**src/rtl/serial_reduce_ctrl.sv**
```systemverilog
// Serial reduction controller: folds a latched vector through one selectable
// 2-input boolean operator, one bit per clock, with valid/ready on both sides.
module serial_reduce_ctrl #(
  parameter int COUNT_OF_BITS = 4,
  parameter int IDX_W         = $clog2(COUNT_OF_BITS) + 1
) (
  input  logic                     clk,
  input  logic                     rst_n,
  input  logic                     in_valid,
  output logic                     in_ready,
  input  logic [COUNT_OF_BITS-1:0] bitvector,
  input  logic [2:0]               opcode,
  output logic                     out_valid,
  input  logic                     out_ready,
  output logic                     reduce,
  output logic                     busy
);

  typedef enum logic [1:0] {
    ST_IDLE = 2'd0,
    ST_RUN  = 2'd1,
    ST_DONE = 2'd2
  } state_t;

  localparam logic [IDX_W-1:0] IDX_ONE   = IDX_W'(1);
  localparam logic [IDX_W-1:0] IDX_LAST  = IDX_W'(COUNT_OF_BITS - 1);
  localparam logic [IDX_W-1:0] IDX_START = (COUNT_OF_BITS > 1) ? IDX_ONE : '0;

  state_t                   state, state_nxt;
  logic [COUNT_OF_BITS-1:0] vec_q;
  logic [2:0]               opc_q;
  logic                     acc_q;
  logic [IDX_W-1:0]         idx_q;
  logic                     cur_bit;
  logic                     acc_nxt;
  logic                     accept;

  // a = current vector bit, b = accumulator
  function automatic logic apply_op(input logic [2:0] op, input logic a, input logic b);
    logic r;
    case (op)
      3'd0:    r = a & b;
      3'd1:    r = a | b;
      3'd2:    r = a ^ b;
      3'd3:    r = ~(a & b);
      3'd4:    r = ~(a | b);
      3'd5:    r = ~a | b;
      3'd6:    r = a | ~b;
      default: r = ~(a ^ b);
    endcase
    return r;
  endfunction

  // Bit select written as a compare loop so the index width need not match the vector
  always_comb begin
    cur_bit = 1'b0;
    for (int i = 0; i < COUNT_OF_BITS; i++) begin
      if (idx_q == IDX_W'(i)) cur_bit = vec_q[i];
    end
  end

  assign acc_nxt = apply_op(opc_q, cur_bit, acc_q);
  assign accept  = (state == ST_IDLE) && in_valid;

  always_ff @(posedge clk or negedge rst_n) begin
    if (!rst_n) state <= ST_IDLE;
    else        state <= state_nxt;
  end

  always_comb begin
    state_nxt = state;
    case (state)
      ST_IDLE: if (in_valid) state_nxt = (COUNT_OF_BITS > 1) ? ST_RUN : ST_DONE;
      ST_RUN:  if (idx_q == IDX_LAST) state_nxt = ST_DONE;
      ST_DONE: if (out_ready) state_nxt = ST_IDLE;
      default: state_nxt = ST_IDLE;
    endcase
  end

  always_comb begin
    in_ready  = (state == ST_IDLE);
    out_valid = (state == ST_DONE);
    busy      = (state == ST_RUN) || (state == ST_DONE);
  end

  assign reduce = acc_q;

  // idx saturates at the last bit so it never wraps past N-1
  always_ff @(posedge clk or negedge rst_n) begin
    if (!rst_n) begin
      vec_q <= '0;
      opc_q <= '0;
      acc_q <= 1'b0;
      idx_q <= '0;
    end else if (accept) begin
      vec_q <= bitvector;
      opc_q <= opcode;
      acc_q <= bitvector[0];
      idx_q <= IDX_START;
    end else if (state == ST_RUN) begin
      acc_q <= acc_nxt;
      if (idx_q != IDX_LAST) idx_q <= idx_q + IDX_ONE;
    end
  end

  a_idx_range: assert property (@(posedge clk) disable iff (!rst_n) idx_q <= IDX_LAST);
  a_done_hold: assert property (@(posedge clk) disable iff (!rst_n)
    (out_valid && !out_ready) |=> (out_valid && $stable(reduce)));
  a_exclusive: assert property (@(posedge clk) disable iff (!rst_n) !(in_ready && busy));

endmodule

```
**config.mk**
```make
export PLATFORM = ihp-sg13g2
export DESIGN_NAME = serial_reduce_ctrl
export DESIGN_NICKNAME = d
export VERILOG_FILES = /design/src/rtl/serial_reduce_ctrl.sv
export SDC_FILE = /design/constraint.sdc
export NUM_CORES = 1
export LEC_CHECK = 0
export BUFFER_PORTS_ARGS = -buffer_cell sg13g2_buf_4
export CAP_MARGIN = 20
export CORE_AREA = 20 20 83 86
export DETAILED_ROUTE_END_ITERATION = 10
export DIE_AREA = 0 0 103 106
export SKIP_LAST_GASP = 1
export SLEW_MARGIN = 30
export SYNTH_ARGS = -nofsm -noshare
export SYNTH_HDL_FRONTEND = slang
export SYNTH_SLANG_ARGS = --single-unit
```
**constraint.sdc**
```tcl
create_clock -name clk -period 1.3 [get_ports clk]
set_input_delay 0.26 -clock clk [delete_from_list [all_inputs] [get_ports clk]]
set_output_delay 0.26 -clock clk [all_outputs]
set_load 0.005 [all_outputs]
```
==> metrics.txt, run 1 <==
status=completed; largest net degree at the start of global routing=9; Total Neg Setup Slack=0 ns; min cycle time layout=about 1.2 ns; synthesis warning total=1; worst-skew pair later-pin latency=between 0.15 and 0.2 ns; vias in the first global route=568; Clk pwr share=0.078; Least-Margin Pin Slew=~0.24 ns; Pre-antenna DRT Iters=2; GR Overflow Total=0; Slew Limit Headroom=0.9061; Sw Pwr=roughly 450 uW; Crit Path Class=reg2reg; GPL Wtd Cong=between 0.5 and 0.6; dpl ws=about 0.13 ns; most frequent cells in the layout=buf_4 (14), dfrbpq_1 (13), mux2_1 (10), nor2_1 (9); Power Internal=between 1000 and 1500 uW; # IOs=15; vias=533; # rows=16; vias per cell=approximately 6; wirelength, routed=2081 um; switching share of power=0.2767; Fin Clk Skew=~0.0024 ns; WL Metal3=between 1000 and 1500 um; die area=roughly 11000 sq um; Filler Cell Count=between 200 and 250; RSZ-0062 raised after global routing=no; Sink Count=13; DIE WIDTH=slightly above 100 um; WL Metal2=~1100 um; # port buffers=14; commonest non-fill, non-tap cell in the layout=buf_4; CTS tree=built; syn_nets=81; GRT Total Usage=0.03015; Seq/Total Area, Yosys=0.5124; max-fanout violation count=0; Metal4 WL=0 um; Lkg Pwr=about 0.15 uW; die extent in y=roughly 110 um; register share of total power=0.550; area grow syn2layout=19.56%; Clock Root Buffer=buf_2; VDD IR max=between 9 and 10 mV; synthesized area per cell=about 18 sq um; Max Cap Viol=0; WHS=0.2712 ns; initial core utilization=0.3293; share of cells above drive strength 1=0.2022; Routed Antenna Nets=0; post_cts resized=0; Req. time, crit path=approximately 1.4 ns; Post-CTS Setup Inserts=0; DRC Markers=0; Layout Cells excl Fill=89; DRT iter0 DRCs=45; global-route wire length before repair=around 3600 um; WP data arrival=between 1 and 1.5 ns; fin util=0.3938; endpoint class of the critical path=register; CP Launch Type=register; Min-Delay Path Class=in2reg; wire per inst=around 23 um; synthesized area=1243 sq um; period utilization=0.9119; power density over cell area=between 1000 and 1500 nW/um^2; Bufs on Longest Clock Path=2; fmax=between 0.8 and 0.9 GHz; combinational power share=0.372; tap cell count=0; initial antenna violation count=0; final hold violation count=0; antenna cell count=0; CTS Buf Count=3; fin worst setup slack=about 0.11 ns; placed cells=85; worst-path fanout max=5; CTS clk-pin slew, worst paths=0.07 ns; unique cell type count in the Yosys netlist=21; Syn Inst Count=70; H-tree depth=1; number of synthesized register bits=13; Core Area=roughly 3800 sq um; Post-DP HPWL=around 1600 um; # nets final=roughly 100; # hold bufs at CTS=0; Final Setup Violations=0; Slew Viols, Final=0
cells by family after synthesis:
kind of cell           synth area share
AND/OR/NAND/NOR                  0.1942
AO/OA/AOI/OAI                    0.1051
flip-flops                       0.5124
multiplexers                     0.1460
buffers and inverters           0.01898
XOR/XNOR                        0.02336
metrics by stage:
stage               total power [uW]  instance area [sq um]
floorplan                       1318                   1243
global placement                1507                   1453
detailed placement              1522                   1453
CTS                             1649                   1486
global route                    1742                   1486
finish                          1638                   1486
layer usage:
metal   up-vias  global-route usage  part of all wire
Metal1      292                   -                 -
Metal2      241             0.07310              0.51
Metal3        0             0.05069              0.49
Metal4        0                   0                 0
Metal5        -                   0                 0
synth_stat cells (all sizes together):
library cell,n,area share
nor2b,1,0.0073
o21ai,5,0.036
nand2b,2,0.015
nand2,6,0.038
nor3,2,0.015
or3,1,0.010
mux2,10,0.15
a22oi,2,0.017
inv,3,0.013
buf,1,0.0058
xor2,2,0.023
a21o,1,0.010
or2,1,0.0073
nor2,9,0.053
and3,2,0.020
a221oi,1,0.012
a21oi,4,0.029
dfrbpq,13,0.51
nand3,2,0.015
and2,2,0.015
final timing paths:
check | slack, ns | cells after the start | end | startpoint
max | 0.11 | 5 | reduce | idx_q[1]
min | 0.27 | 2 | vec_q[1] | bitvector[1]
max reg2reg | 0.11 | 5 | reduce | idx_q[1]
min reg2reg | 0.33 | 1 | vec_q[1] | vec_q[1]
max in group asynchronous | 0.72 | 2 | opc_q[1] | rst_n
min in group asynchronous | 0.28 | 1 | state[1] | rst_n
registers in the layout (all words and copies together) (netlist names):
| name | cells |
|---|---|
| reduce | 1 |
| state | 2 |
| idx_q | 3 |
| vec_q | 4 |
| opc_q | 3 |
final cells by class:
type | count | area [sq um] | area share
Clock buffer | 3 | 27.22 | 0.01832
Clock inverter | 1 | 5.443 | 0.003663
Timing Repair Buffer | 16 | 217.7 | 0.1465
Multi-Input combinational cell | 53 | 582.4 | 0.3919
Sequential cell | 13 | 636.9 | 0.4286
Inverter | 3 | 16.33 | 0.01099
critical path, cell delays in order (launching register included):
cell and delay [ns]:
dfrbpq_1 0.25, mux2_1 0.19, a22oi_1 0.20, mux2_1 0.21
a221oi_1 0.15, o21ai_1 0.07
power by group through the flow:
stage / registers, uW / clock network (uW) / logic (uW)
6_report: 900 / 128 / 610
5_1_grt: 919 / 148 / 674
4_1_cts: 904 / 131 / 613
3_5_place_dp: 913 / 0 / 609
3_3_place_gp: 909 / 0 / 598
2_1_floorplan: 875 / 0 / 443
(Power assumes the default switching activity.)
==> run 2, diff against run 1 <==
ABC_AREA = 1   (was not set)
==> metrics.txt, run 2 <==
status=completed; DRT iter0 DRCs=14; Post-DP HPWL=around 1800 um; Post-synth top cells=nand2_1 (20), nor2_1 (14), dfrbpq_1 (13); post_cts resized=0; Core Area=3774 sq um; initial core utilization=0.3365; Sink Count=13; Crit Path Class=reg2out; unique cell type count in the Yosys netlist=15; synthesis warning total=1; Req. time, crit path=1.04 ns; Post-CTS Setup Inserts=0; H-tree depth=1; ys flop type=dfrbpq_1; DRC Markers=0; Largest Register=vec_q; share of the synthesized area in the top cell type=0.5014; Least-Margin Pin Slew=roughly 0.23 ns; vias in the first global route=slightly above 600; worst-path fanout max=5; # IOs=15; VDD IR max=9.626 mV; Min-Delay Path Class=in2reg; most frequent cell after synthesis=nand2_1; Clock Root Buffer=buf_2; Largest regs=vec_q x4, idx_q x3, opc_q x3; RSZ-0062 raised after global routing=no; commonest non-fill, non-tap cell in the layout=nand2_1; # hold bufs at CTS=0; endpoint class of the critical path=output port; Worst setup startpoint=state[0]; RR Startpoint=idx_q[1]; vias per cell=roughly 5.4; cell taking the most area after synthesis=dfrbpq_1; period utilization=0.8475; antenna cell count=0; GRT Total Usage=0.03121; max reg flops=4; Bufs on Longest Clock Path=2; Slew Viols, Final=0; worst-skew pair later-pin latency=~0.17 ns; Routed Antenna Nets=0; number of synthesized register bits=13; max-fanout violation count=0; # rows=16; die extent in y=about 110 um; tap cell count=0; CTS tree=built; crit-path cells=inv_1 > nor2_1 > inv_1 > nand2b_1 > buf_4; wire per inst=between 20 and 25 um; Top cell by count, worst path=inv_1; slowest CP cell=dfrbpq_1; CTS clk-pin slew, worst paths=0.08 ns; Seq/Total Area, Yosys=0.5014; GPL Wtd Cong=0.5009; Fin Clk Skew=0.004245 ns; vias=around 590; synthesized area=1270 sq um; Max Cap Viol=0; Syn Inst Count=89; CTS Buf Count=3; Top Metal Used=Metal4; fin util=0.4010; # nets final=120; die area=10920 sq um; Lkg Pwr=approximately 0.15 uW; Slew Limit Headroom=0.9083; CP Buf/Inv Count=3; largest stage delay on the critical path=about 0.21 ns; GR Overflow Total=0; CP Launch Type=register; Final Setup Violations=0; fmax=0.9077 GHz; most frequent cells in the layout=nand2_1 (20), nor2_1 (14), buf_4 (14), dfrbpq_1 (13), inv_1 (12); area grow syn2layout=19.14%; min cycle time layout=about 1.1 ns; synthesized area per cell=around 14 sq um; initial antenna violation count=0; largest net degree at the start of global routing=9; global-route wire length before repair=between 3000 and 4000 um; Pre-antenna DRT Iters=3; HP Start=opcode[2]; WP data arrival=approximately 0.84 ns; ranking of synthesized cells by area=dfrbpq_1 (50%), nand2_1 (11%), nor2_1 (8.0%); final hold violation count=0; WL Metal3=around 990 um; syn_nets=100; DIE WIDTH=103 um; power density over cell area=~1100 nW/um^2; WL Metal2=roughly 1200 um; # port buffers=14; CP delay by family, top=simple AND/OR/NAND/NOR gates; Metal4 WL=10 um; wirelength, routed=approximately 2200 um; share of cells above drive strength 1=0.1852; Total Neg Setup Slack=0 ns
[run 2: worst reg2reg max path, delay by kind of cell, from the launching register on]
kind | cells | stage delay, ns
AND/OR/NAND/NOR | 11 | 0.70
flip-flops | 1 | 0.24
[run 2: power breakdown]
group,switching [uW],internal [uW],total [uW]
combinational,334,311,645
sequential,83.6,782,866
clock,83.1,48.8,132
[run 2: cells by family (layout without fill, tap and decap cells)]
kind of cell | count (synthesis) | in the layout | synth area share
AOI/OAI and AO/OA | 11 | 11 | 0.07857
DFF | 13 | 13 | 0.5014
muxes | 4 | 4 | 0.05714
buffers and inverters | 12 | 31 | 0.05286
and+or+nand+nor | 49 | 49 | 0.3100
[run 2: cell type report]
type	instances	area (sq um)
clock buffer	3	27.22
inverter	11	59.88
clock inverter	1	5.443
timing repair buffer	16	217.7
fill	249	2261
sequential	13	636.9
multi-input combinational	64	566.1
[run 2: path summary, 6_finish.rpt]
check	cells past startpoint	end	slack, ns
setup reg to reg	11	reduce	0.25
min in group asynchronous	1	vec_q[3]	0.29
max in group asynchronous	2	vec_q[2]	0.72
setup / recovery	5	busy	0.20
hold reg to reg	2	vec_q[0]	0.31
hold / removal	3	opc_q[2]	0.26
[run 2: metal layers]
metal,vias to the layer above,GRT usage
Metal5,-,0
Metal4,0,0
Metal2,252,0.07724
Metal1,331,-
Metal3,2,0.05135
[run 2: per-stage QoR]
step                setup WS [ns]  total power [uW]  cell area (sq um)  cells  hold slack, ns
floorplan                  0.4034              1322               1270     89          0.2705
global placement           0.3027              1521               1481    104          0.2883
detailed placement         0.2630              1529               1481    104          0.2932
CTS                        0.1875              1660               1513    108          0.2533
global route              0.09678              1785               1513    108          0.2566
finish                     0.1983              1643               1513    108          0.2610
==> run 3, diff against run 2 <==
clock period = 0.9 ns   (was 1.3 ns; I/O delays follow)
==> metrics.txt, run 3 (synthesis gave the netlist of run 2 again) <==
commonest non-fill, non-tap cell in the layout=nand2_1; GPL Wtd Cong=0.4990; multi-input combinational cell area=approximately 600 sq um; HP Start=opcode[2]; largest net degree at the start of global routing=9; Req. time, crit path=around 0.97 ns; Core Area=3774 sq um; Pre-antenna DRT Iters=2; Sink Count=13; most frequent cells in the layout=nand2_1 (16), buf_4 (15), nor2_1 (13), inv_1 (12); vias per cell=about 5.3; max reg flops=4; DRT iter0 DRCs=42; Routed Antenna Nets=0; Total Neg Setup Slack=-0.07887 ns; status=finished with violations; Fin Clk Skew=roughly 0.0017 ns; VDD IR max=around 14 mV; initial core utilization=0.3365; # port buffers=14; H-tree depth=1; wirelength, routed=2250 um; worst r2r dst=reduce; min cycle time layout=between 0.9 and 1 ns; Clock Root Buffer=buf_2; DIE WIDTH=roughly 100 um; Metal4 WL=between 15 and 20 um; hold endpoint=opc_q[2]; global-route wire length before repair=3729 um; Largest Register=vec_q; DRC Markers=0; # hold bufs at CTS=0; vias=between 600 and 700; Min-Delay Path Class=in2reg; worst-path fanout max=4; wire per inst=around 19 um; CTS Buf Count=3; CTS clk-pin slew, worst paths=0.08 ns; max-fanout violation count=0; Filler Cell Count=between 200 and 250; fin worst setup slack=-0.07887 ns; Least-Margin Pin Slew=0.1510 ns; hold depth=3; CTS tree=built; WL Metal2=approximately 1300 um; Bufs on Longest Clock Path=2; # IOs=15; # rows=16; share of cells above drive strength 1=0.2712; WL Metal3=952 um; period utilization=1.088; RSZ-0062 raised after global routing=yes; final hold violation count=0; GRT Total Usage=0.03150; GR Overflow Total=0; dpl ws=-0.06434 ns; tap cell count=0; CP Launch Type=register; r2r worst-path depth=11; worst-skew pair later-pin latency=0.17 ns; Top Metal Used=Metal4; Lkg Pwr=~0.14 uW; Max Cap Viol=0; area grow syn2layout=28.29%; die area=approximately 11000 sq um; vias in the first global route=between 600 and 700; initial antenna violation count=0; power density over cell area=about 1600 nW/um^2; failing checks=setup timing; endpoint class of the critical path=register; Final Setup Violations=1; register area=642.3 sq um; antenna cell count=0; fmax=approximately 1 GHz; die extent in y=106 um; Crit Path Class=reg2reg; WP data arrival=1.05 ns; reg2reg setup slack=-0.08 ns; # nets final=130; Slew Limit Headroom=0.9398; Slew Viols, Final=0; Largest regs=vec_q x4, idx_q x3, opc_q x3; Post-DP HPWL=1754 um; Tot Pwr=2557 uW; RR Startpoint=idx_q[0]
## run 3: cell count changes in the layout (fill, tap and decap cells not counted)
cell / delta
buf_2: +1
dfrbpq_2: +3
nand2_1: -4
nor2_2: +1
buf_4: +1
nor2b_2: +1
dfrbpq_1: -3
nor2_1: -1
nor2b_1: -1
nand2_2: +4
nor3_1: -1
nor3_2: +1
buf_1: +8
## run 3: worst max-delay path by stage
stage                  start  endpoint
finish              idx_q[0]    reduce
global placement    idx_q[0]    reduce
global route        idx_q[0]    reduce
floorplan           idx_q[1]    reduce
detailed placement  idx_q[0]    reduce
CTS                 idx_q[1]    reduce
## run 3: power by group
part / switching, uW / total (uW) / internal [uW]
logic: 547 / 1100 / 548
clock network: 119 / 189 / 70.5
registers: 130 / 1270 / 1140
## run 3: per-stage QoR
stage | hold slack (ns) | instances | util | cell area [sq um]
CTS | 0.1629 | 114 | 0.4163 | 1571
floorplan | 0.2705 | 89 | - | 1270
detailed placement | 0.3047 | 109 | 0.4029 | 1520
global route | 0.1735 | 118 | 0.4317 | 1629
global placement | 0.2955 | 109 | 0.4029 | 1520
finish | 0.1772 | 118 | 0.4317 | 1629
## run 3: layout make-up
cell class	instances	share of cell area
inverter	11	0.03675
clock buffer	3	0.01670
multi-input combinational	64	0.3653
sequential	13	0.3942
clock inverter	1	0.003341
timing repair buffer	26	0.1837
## run 3: worst max-delay path: stages (launching register included)
cell and delay, ns:
dfrbpq_2 0.22, nand2_2 0.06, nor2b_2 0.03, nor2_1 0.08, nand2_2 0.07, nand3_1 0.08, buf_1 0.09, nand3_1 0.07
nand2_1 0.05, nand3_1 0.06, nand2_1 0.04, nand2_1 0.04
## run 3: per-layer routing
| metal | track usage | up-vias |
|---|---|---|
| Metal1 | - | 350 |
| Metal4 | 0 | 0 |
| Metal5 | 0 | - |
| Metal2 | 0.08138 | 267 |
| Metal3 | 0.04937 | 4 |
## run 3: repair_timing
action	in CTS	in global routing
setup buffers	1	5
gates resized for setup	4	7
setup endpoints to repair	6	11
pin swaps	2	6
